[src/rtl/svc_rv_dcache_axi_port_pkg.sv]
// Shared constants and FSM state type for the RV data-cache AXI4 master port.
// Holds AXI burst/response encodings and a line-offset helper.
package svc_rv_dcache_axi_port_pkg;

  localparam logic [1:0] BURST_INCR = 2'b01;
  localparam logic [1:0] RESP_OKAY  = 2'b00;

  typedef enum logic [2:0] {
    ST_IDLE,
    ST_RD_ADDR,
    ST_RD_DATA,
    ST_WR,
    ST_WR_RESP
  } state_t;

  // Number of byte-offset bits inside one cache line / AXI beat.
  function automatic int line_offset_bits(input int data_width);
    return $clog2(data_width / 8);
  endfunction

endpackage

[src/rtl/svc_rv_dcache_axi_port.sv]
// Downstream AXI4 master of the RV data cache: one line fill or writeback at a time,
// each mapped onto a single-beat INCR transaction.
module svc_rv_dcache_axi_port
  import svc_rv_dcache_axi_port_pkg::*;
#(
  parameter int AXI_ADDR_WIDTH = 32,
  parameter int AXI_DATA_WIDTH = 128,
  parameter int AXI_ID_WIDTH   = 4,
  parameter int AXI_ID         = 0
) (
  input  logic                        clk,
  input  logic                        rst,

  input  logic                        fill_valid,
  input  logic [AXI_ADDR_WIDTH-1:0]   fill_addr,
  output logic                        fill_ready,
  output logic                        fill_done,
  output logic [AXI_DATA_WIDTH-1:0]   fill_data,

  input  logic                        wb_valid,
  input  logic [AXI_ADDR_WIDTH-1:0]   wb_addr,
  input  logic [AXI_DATA_WIDTH-1:0]   wb_data,
  input  logic [AXI_DATA_WIDTH/8-1:0] wb_strb,
  output logic                        wb_ready,
  output logic                        wb_done,

  output logic                        err,

  output logic                        m_axi_arvalid,
  output logic [AXI_ID_WIDTH-1:0]     m_axi_arid,
  output logic [AXI_ADDR_WIDTH-1:0]   m_axi_araddr,
  output logic [7:0]                  m_axi_arlen,
  output logic [2:0]                  m_axi_arsize,
  output logic [1:0]                  m_axi_arburst,
  input  logic                        m_axi_arready,

  input  logic                        m_axi_rvalid,
  input  logic [AXI_ID_WIDTH-1:0]     m_axi_rid,
  input  logic [AXI_DATA_WIDTH-1:0]   m_axi_rdata,
  input  logic [1:0]                  m_axi_rresp,
  input  logic                        m_axi_rlast,
  output logic                        m_axi_rready,

  output logic                        m_axi_awvalid,
  output logic [AXI_ID_WIDTH-1:0]     m_axi_awid,
  output logic [AXI_ADDR_WIDTH-1:0]   m_axi_awaddr,
  output logic [7:0]                  m_axi_awlen,
  output logic [2:0]                  m_axi_awsize,
  output logic [1:0]                  m_axi_awburst,
  input  logic                        m_axi_awready,

  output logic                        m_axi_wvalid,
  output logic [AXI_DATA_WIDTH-1:0]   m_axi_wdata,
  output logic [AXI_DATA_WIDTH/8-1:0] m_axi_wstrb,
  output logic                        m_axi_wlast,
  input  logic                        m_axi_wready,

  input  logic                        m_axi_bvalid,
  input  logic [AXI_ID_WIDTH-1:0]     m_axi_bid,
  input  logic [1:0]                  m_axi_bresp,
  output logic                        m_axi_bready
);

  localparam int OFFSET_BITS = line_offset_bits(AXI_DATA_WIDTH);
  localparam logic [AXI_ADDR_WIDTH-1:0] LINE_MASK =
    ~AXI_ADDR_WIDTH'((64'd1 << OFFSET_BITS) - 64'd1);

  state_t                      r_state;
  state_t                      w_state_next;
  logic [AXI_ADDR_WIDTH-1:0]   r_addr;
  logic [AXI_DATA_WIDTH-1:0]   r_wdata;
  logic [AXI_DATA_WIDTH/8-1:0] r_wstrb;
  logic                        r_aw_sent;
  logic                        r_w_sent;
  logic                        r_fill_done;
  logic                        r_wb_done;
  logic                        r_err;
  logic [AXI_DATA_WIDTH-1:0]   r_fill_data;
  logic                        w_unused;

  assign m_axi_arid    = AXI_ID_WIDTH'(AXI_ID);
  assign m_axi_araddr  = r_addr;
  assign m_axi_arlen   = 8'd0;
  assign m_axi_arsize  = 3'(OFFSET_BITS);
  assign m_axi_arburst = BURST_INCR;

  assign m_axi_awid    = AXI_ID_WIDTH'(AXI_ID);
  assign m_axi_awaddr  = r_addr;
  assign m_axi_awlen   = 8'd0;
  assign m_axi_awsize  = 3'(OFFSET_BITS);
  assign m_axi_awburst = BURST_INCR;

  assign m_axi_wdata   = r_wdata;
  assign m_axi_wstrb   = r_wstrb;
  assign m_axi_wlast   = 1'b1;

  assign fill_done     = r_fill_done;
  assign fill_data     = r_fill_data;
  assign wb_done       = r_wb_done;
  assign err           = r_err;

  // Every transaction is a single beat, so rlast and the returned IDs carry no extra information.
  assign w_unused = ^{m_axi_rlast, m_axi_rid, m_axi_bid};

  always_ff @(posedge clk) begin
    if (rst) begin
      r_state <= ST_IDLE;
    end else begin
      r_state <= w_state_next;
    end
  end

  always_comb begin
    w_state_next  = r_state;
    fill_ready    = 1'b0;
    wb_ready      = 1'b0;
    m_axi_arvalid = 1'b0;
    m_axi_rready  = 1'b0;
    m_axi_awvalid = 1'b0;
    m_axi_wvalid  = 1'b0;
    m_axi_bready  = 1'b0;
    case (r_state)
      ST_IDLE: begin
        fill_ready = !rst;
        wb_ready   = !rst;
        // A pending writeback goes first so a following fill sees the written line.
        if (wb_valid) begin
          w_state_next = ST_WR;
        end else if (fill_valid) begin
          w_state_next = ST_RD_ADDR;
        end
      end
      ST_RD_ADDR: begin
        m_axi_arvalid = 1'b1;
        if (m_axi_arready) begin
          w_state_next = ST_RD_DATA;
        end
      end
      ST_RD_DATA: begin
        m_axi_rready = 1'b1;
        if (m_axi_rvalid) begin
          w_state_next = ST_IDLE;
        end
      end
      ST_WR: begin
        m_axi_awvalid = !r_aw_sent;
        m_axi_wvalid  = !r_w_sent;
        if ((r_aw_sent || m_axi_awready) && (r_w_sent || m_axi_wready)) begin
          w_state_next = ST_WR_RESP;
        end
      end
      ST_WR_RESP: begin
        m_axi_bready = 1'b1;
        if (m_axi_bvalid) begin
          w_state_next = ST_IDLE;
        end
      end
      default: w_state_next = ST_IDLE;
    endcase
  end

  always_ff @(posedge clk) begin
    if (rst) begin
      r_addr      <= '0;
      r_wdata     <= '0;
      r_wstrb     <= '0;
      r_aw_sent   <= 1'b0;
      r_w_sent    <= 1'b0;
      r_fill_done <= 1'b0;
      r_wb_done   <= 1'b0;
      r_err       <= 1'b0;
      r_fill_data <= '0;
    end else begin
      r_fill_done <= 1'b0;
      r_wb_done   <= 1'b0;
      r_err       <= 1'b0;
      case (r_state)
        ST_IDLE: begin
          if (wb_valid) begin
            r_addr    <= wb_addr & LINE_MASK;
            r_wdata   <= wb_data;
            r_wstrb   <= wb_strb;
            r_aw_sent <= 1'b0;
            r_w_sent  <= 1'b0;
          end else if (fill_valid) begin
            r_addr <= fill_addr & LINE_MASK;
          end
        end
        ST_RD_DATA: begin
          if (m_axi_rvalid) begin
            r_fill_data <= m_axi_rdata;
            r_fill_done <= 1'b1;
            r_err       <= (m_axi_rresp != RESP_OKAY);
          end
        end
        ST_WR: begin
          if (m_axi_awvalid && m_axi_awready) begin
            r_aw_sent <= 1'b1;
          end
          if (m_axi_wvalid && m_axi_wready) begin
            r_w_sent <= 1'b1;
          end
        end
        ST_WR_RESP: begin
          if (m_axi_bvalid) begin
            r_wb_done <= 1'b1;
            r_err     <= (m_axi_bresp != RESP_OKAY);
          end
        end
        default: ;
      endcase
    end
  end

`ifdef FORMAL
  // IDs are never compared in logic; a slave returning a foreign ID is caught here only.
  assert property (@(posedge clk) disable iff (rst)
    (m_axi_rvalid && m_axi_rready) |-> (m_axi_rid == AXI_ID_WIDTH'(AXI_ID)));
  assert property (@(posedge clk) disable iff (rst)
    (m_axi_bvalid && m_axi_bready) |-> (m_axi_bid == AXI_ID_WIDTH'(AXI_ID)));
`endif

endmodule

[config.mk]
export PLATFORM = asap7
export DESIGN_NAME = svc_rv_dcache_axi_port
export DESIGN_NICKNAME = d
export VERILOG_FILES = /design/src/rtl/svc_rv_dcache_axi_port_pkg.sv /design/src/rtl/svc_rv_dcache_axi_port.sv
export SDC_FILE = /design/constraint.sdc
export NUM_CORES = 1
export LEC_CHECK = 0
export BUFFER_PORTS_ARGS = -buffer_cell BUFx3_ASAP7_75t_R
export CORE_AREA = 1 1 24.6 24.8
export CORNER = WC
export DETAILED_ROUTE_END_ITERATION = 8
export DIE_AREA = 0 0 25.6 25.8
export GPL_TIMING_DRIVEN = 0
export PLACE_DENSITY = 0.64
export SETUP_SLACK_MARGIN = 10.0
export SLEW_MARGIN = 40
export SYNTH_ARGS = -nofsm -noshare
export SYNTH_HDL_FRONTEND = slang
export SYNTH_SLANG_ARGS = --single-unit
[constraint.sdc]
# times in ps, capacitances in fF
create_clock -name clk -period 580 [get_ports clk]
set_clock_uncertainty 20 [all_clocks]
set_input_delay 29 -clock clk [delete_from_list [all_inputs] [get_ports clk]]
set_output_delay 29 -clock clk [all_outputs]
set_load 5 [all_outputs]
==> metrics, run 1 <==
Slew @ Worst Pin 103 ps; TritonCTS buffer count 20; CTS root buf BUFx8; clk buf depth 3; Hold Violations, Final 0; Crit path required time 531 ps; post-DR vias/cell 6.21; Mapped Area 213 um^2; register area share after synthesis 42.3%; final setup margin 65.3 ps; CTS resizes 0; M3 WL 3460 um; hold path startpoint rst; Final Power 2.59 mW; Port Buffers 678; CP peak stage delay 102 ps; I/O pin cnt 739; Reg power frac 29.8%; beginning of the critical path r_state[1]; starting density of the core 38.4%; Logic pwr share 54.6%; synthesized area per cell 0.119 um^2; Sink Count 308; Routed M4 length 1170 um; detailed-route DRC error count 0; final worst-path cycle share 88.7%; share of post-route cells with drive strength above 1 71.2%; die area 660 um^2; initial drt markers 398; RePlAce Congestion 0.613; unrepaired setup endpoints after global routing false; internal power 1.66 mW; Netlist cell types 29; Total GRT Usage 13.1%; Hold WC Path Type in -> reg; Area growth, synth to finish 59.6%; area leader, netlist DFFHQNx1; FP Rows 87; NumNets Final 3606; crit start category register; peak supply drop 2.46 mV; # H-tree levels 1; Final Setup Violations 0; DRT Pass-1 Iters 4; ant diodes 0; final WL 7660 um; DP HPWL 5660 um; drt wl/cell 2.23 um; M2 WL 2450 um; CTS clk-pin slew, worst paths 23 ps; max-slew violations 0; first-pass GRT wire length 10900 um; crit path cell chain INVx2 -> AND3x4 -> BUFx3 -> BUFx3 -> BUFx3; grt total ovfl 0; Top cell by count, worst path BUFx3; pin count of the biggest net entering global routing 21; Place WS 118 ps; number of synthesized register bits 308; P per Cell Area 7640 nW/um^2; reg2reg start r_state[2]; leakage power 5150 nW; final hold slack 1.14 ps; top cell type's share of synthesized area 42.3%; WS Path Type reg -> out; minimum clock period 515 ps; Worst path slowest cell DFFHQNx1; Clk pwr share 15.6%; Max Cap Viol 0; switching pwr 0.927 mW; Warnings, synthesis 1; Filler cells 2682; outcome finished, final reports clean; sw frac 35.7%; kind of end point of the critical path output pin; Slew Limit Headroom 67.8%; DIE HEIGHT 25.8 um; Crit Path Max Fanout 10; arrival time at the worst endpoint 466 ps; Skew-Pair Late Insertion Delay 129 ps; CTS tree built; f_max 1.94 GHz; Die Width 25.6 um; setup_tns 0 ps; vias in the first global route 19600; cell count after synthesis 1788; Antenna Nets Post-Route 0; Core Box Area 553 um^2; Area contributors post-synth DFFHQNx1 (42%), OA211x2 (17%), BUFx2 (12%), AO21x1 (7.5%), INVx1 (6.9%); Vias 21300
==> path summary, 6_finish.rpt <==
check	endpoint	slack (ps)	depth (start not counted)
setup / recovery	m_axi_rready	65	5
setup reg to reg	m_axi_araddr[24]	87	9
hold reg to reg	m_axi_araddr[7]	91	2
hold / removal	m_axi_araddr[10]	1	5
==> state kept, by name, indices dropped and copies added, names as in the netlist <==
name,flops
fill_done,1
m_axi_wstrb,16
wb_done,1
r_state,3
err,1
r_w_sent,1
fill_data,128
r_aw_sent,1
m_axi_araddr,28
m_axi_wdata,128
==> worst max-delay path: cells and delay by family, from the launching register on <==
kind,cells,cell delay (ps)
buffers and inverters,4,175
DFF,1,102
and+or+nand+nor,1,55
==> cell families after synthesis <==
| logic type | synth area share (%) |
|---|---|
| flip-flops | 42.3 |
| AND/OR/NAND/NOR | 6.19 |
| buffers and inverters | 24.6 |
| AO/OA/AOI/OAI | 26.9 |
| other | 0.0412 |
==> area by class of cell <==
| cell class | count | area [um^2] | share of cell area, % |
|---|---|---|---|
| tap | 174 | 5.07 | 1.50 |
| buffer | 471 | 37.3 | 11.0 |
| inverter | 338 | 14.8 | 4.37 |
| clock inverter | 2 | 0.146 | 0.0430 |
| multi-input combinational | 668 | 70.4 | 20.7 |
| sequential | 308 | 89.8 | 26.5 |
| timing repair buffer | 1398 | 112 | 33.0 |
| clock buffer | 33 | 8.02 | 2.36 |
| tie | 43 | 1.88 | 0.554 |
==> layout by cell type (no fill, tap or decap), types with 4 or more instances in the layout <==
| master | synthesis | final |
|---|---|---|
| AO32x1 | 4 | 4 |
| OA211x2 | 302 | 302 |
| OR2x2 | 94 | 94 |
| AO21x1 | 181 | 181 |
| TIELOx1 | 1 | 38 |
| BUFx12f | 4 | 4 |
| DFFHQNx1 | 308 | 308 |
| INVx1 | 336 | 336 |
| NAND2x1 | 29 | 29 |
| AND2x2 | 9 | 9 |
| BUFx2 | 356 | 1081 |
| BUFx3 | 101 | 779 |
| AND3x1 | 5 | 5 |
| AOI211x1 | 28 | 28 |
| BUFx16f | 0 | 18 |
| TIEHIx1 | 1 | 5 |
| BUFx6f | 10 | 10 |
==> power by group through the flow <==
stage | clock network, mW | logic [mW] | registers (mW)
2_1_floorplan | 0 | 0.945 | 0.786
3_3_place_gp | 0 | 1.30 | 0.790
3_5_place_dp | 0 | 1.30 | 0.791
4_1_cts | 0.408 | 1.39 | 0.773
5_1_grt | 0.423 | 1.47 | 0.778
6_report | 0.405 | 1.42 | 0.773
==> synth_stat cells (all sizes together) <==
library cell / count
BUF: 472
INV: 338
DFFHQN: 308
OA211: 302
AO21: 182
OR2: 94
NAND2: 31
AOI211: 28
AND2: 11
AND3: 7
AO32: 4
OA21: 3
NOR2: 2
AO33: 1
AOI21: 1
OAI22: 1
OR4: 1
TIEHI: 1
TIELO: 1
==> metal layers <==
metal | up-vias | share of wire [%] | global-route usage (%)
M1 | 8313 | - | -
M4 | 460 | 15 | 8.21
M7 | - | 0 | 0
M5 | 4 | 7.4 | 5.90
M2 | 10900 | 32 | 25.4
M6 | 0 | 0.013 | 0
M3 | 1629 | 45 | 25.0
==> timing repair <==
item,in CTS,in global routing
setup buffers,2,0
endpoints found under the setup margin,1,0
hold buffers,545,173
hold endpoints to repair,307,128
==> metrics by stage <==
step	std cells	instance area (um^2)	utilization, %
finish	3435	339	61.3
global route	3435	339	61.3
CTS	3262	327	59.1
detailed placement	2681	279	50.4
global placement	2681	279	50.4
floorplan	1829	214	-
Power figures use the tool's default switching activity.
==> run 2: changes to the inputs <==
--- a/config.mk
+++ b/config.mk
@@ -6,12 +6,13 @@
 export NUM_CORES = 1
 export LEC_CHECK = 0
 export BUFFER_PORTS_ARGS = -buffer_cell BUFx3_ASAP7_75t_R
-export CORE_AREA = 1 1 24.6 24.8
+export CORE_AREA = 1 1 24.4 24.6
 export CORNER = WC
+export CTS_CLUSTER_DIAMETER = 50
 export DETAILED_ROUTE_END_ITERATION = 8
-export DIE_AREA = 0 0 25.6 25.8
+export DIE_AREA = 0 0 25.4 25.6
 export GPL_TIMING_DRIVEN = 0
-export PLACE_DENSITY = 0.64
+export PLACE_DENSITY = 0.65
 export SETUP_SLACK_MARGIN = 10.0
 export SLEW_MARGIN = 40
 export SYNTH_ARGS = -nofsm -noshare
==> run 2 against run 1 <==
Sequential power hardly changed. Worst hold slack better by 1.8 ps. Die area is 1.6% lower. Register-to-register slack worse by 5 ps. Clock power is 3% lower. Critical path depth is 1 higher. Core utilization is 0.91 points higher. Wire length is 0.20% higher. Fmax is 3.8% lower. Final area is 0.56% higher. Cell count is 0.76% higher.
==> metrics, run 2 (synthesis results as in run 1) <==
P per Cell Area 7600 nW/um^2; Skew-Pair Late Insertion Delay 130 ps; vias in the first global route 19900; unrepaired setup endpoints after global routing false; RePlAce Congestion 0.628; Core Box Area 548 um^2; clk buf depth 3; leakage power 5170 nW; Vias 21600; grt total ovfl 0; DIE HEIGHT 25.6 um; arrival time at the worst endpoint 486 ps; f_max 1.87 GHz; Filler cells 2639; DP HPWL 5660 um; final hold slack 2.97 ps; Crit path required time 531 ps; share of post-route cells with drive strength above 1 71.4%; Area growth, synth to finish 60.5%; WS Path Type reg -> out; peak supply drop 2.51 mV; Slew Limit Headroom 68.7%; post-DR vias/cell 6.23; final worst-path cycle share 92.3%; Routed M4 length 1170 um; max-slew violations 0; Place WS 124 ps; initial drt markers 344; die area 650 um^2; final setup margin 44.7 ps; CTS root buf BUFx8; CTS clk-pin slew, worst paths 23 ps; register area 89.8 um^2; NumNets Final 3634; kind of end point of the critical path output pin; Hold Violations, Final 0; TritonCTS buffer count 20; final WL 7680 um; CTS tree built; Hold WC Path Type in -> reg; drt wl/cell 2.22 um; Max Cap Viol 0; M2 WL 2490 um; most frequent cells in the layout BUFx2 (1107), BUFx3 (779), INVx1 (336); FP Rows 87; outcome finished, final reports clean; first-pass GRT wire length 10800 um; Final Setup Violations 0; # placed instances 2681; Total GRT Usage 13.1%; Slew @ Worst Pin 100 ps; Crit Path Max Fanout 10; ant diodes 0; crit start category register; Final Non-Filler Cells 3461; Antenna Nets Post-Route 0; Port Buffers 678; starting density of the core 38.8%; detailed-route DRC error count 0; Multi-input gate area 70.4 um^2; most common cell after layout, fill and taps aside BUFx2; Die Width 25.4 um; M3 WL 3420 um; # H-tree levels 1; I/O pin cnt 739; minimum clock period 535 ps; pin count of the biggest net entering global routing 22; setup_tns 0 ps; Sink Count 308; DRT Pass-1 Iters 4
[run 2: routing by layer]
metal	GRT usage (%)	vias up	part of all wire, %
M5	5.91	8	7.7
M1	-	8367	-
M7	0	-	0
M2	25.6	11000	32
M3	25.1	1704	45
M4	8.00	451	15
M6	0.116	4	0.078
[run 2: cell type report]
| cell class | count | area share [%] |
|---|---|---|
| plain buffers | 472 | 11.0 |
| clock buffers | 28 | 2.15 |
| clock inverters | 5 | 0.197 |
| inverters | 338 | 4.34 |
| multi-input cells | 668 | 20.6 |
| flip-flops and latches | 308 | 26.3 |
| well taps | 174 | 1.49 |
| tie cells | 43 | 0.551 |
| repair buffers | 1425 | 33.3 |
[run 2: path summary, 6_finish.rpt]
path / from / end / slack (ps) / cells after the start
max: r_state[2] / wb_ready / 45 / 6
min: rst / m_axi_araddr[4] / 3 / 5
max reg2reg: r_state[2] / m_axi_araddr[14] / 82 / 10
min reg2reg: m_axi_araddr[15] / m_axi_araddr[15] / 92 / 2
[run 2: per-stage QoR]
| step | cell area [um^2] | util, % | power (mW) |
|---|---|---|---|
| 6_report | 341 | 62.3 | 2.59 |
| 5_1_grt | 341 | 62.3 | 2.67 |
| 4_1_cts | 327 | 59.6 | 2.57 |
| 3_5_place_dp | 279 | 50.9 | 2.09 |
| 3_3_place_gp | 279 | 50.9 | 2.09 |
| 2_1_floorplan | 214 | - | 1.73 |
[run 2: report_power, final]
part           leakage [nW]  internal (mW)  switching (mW)  total, mW
combinational          4170          0.714           0.711       1.43
clock                   164          0.211           0.181      0.392
sequential              836          0.731          0.0408      0.772
total                  5170           1.66           0.933       2.59
[run 2: critical path, stage by stage, from the launching register on]
cell and delay (ps):
DFFHQNx1 81, AND3x2 60, BUFx6f 41, BUFx2 55
AND2x2 49, BUFx2 30, BUFx3 34
[run 2: what timing repair did]
item	in CTS	in global routing
endpoints found under the setup margin	1	1
hold endpoints to repair	306	138
setup buffers	2	1
hold buffers	544	200
resized for setup	0	0
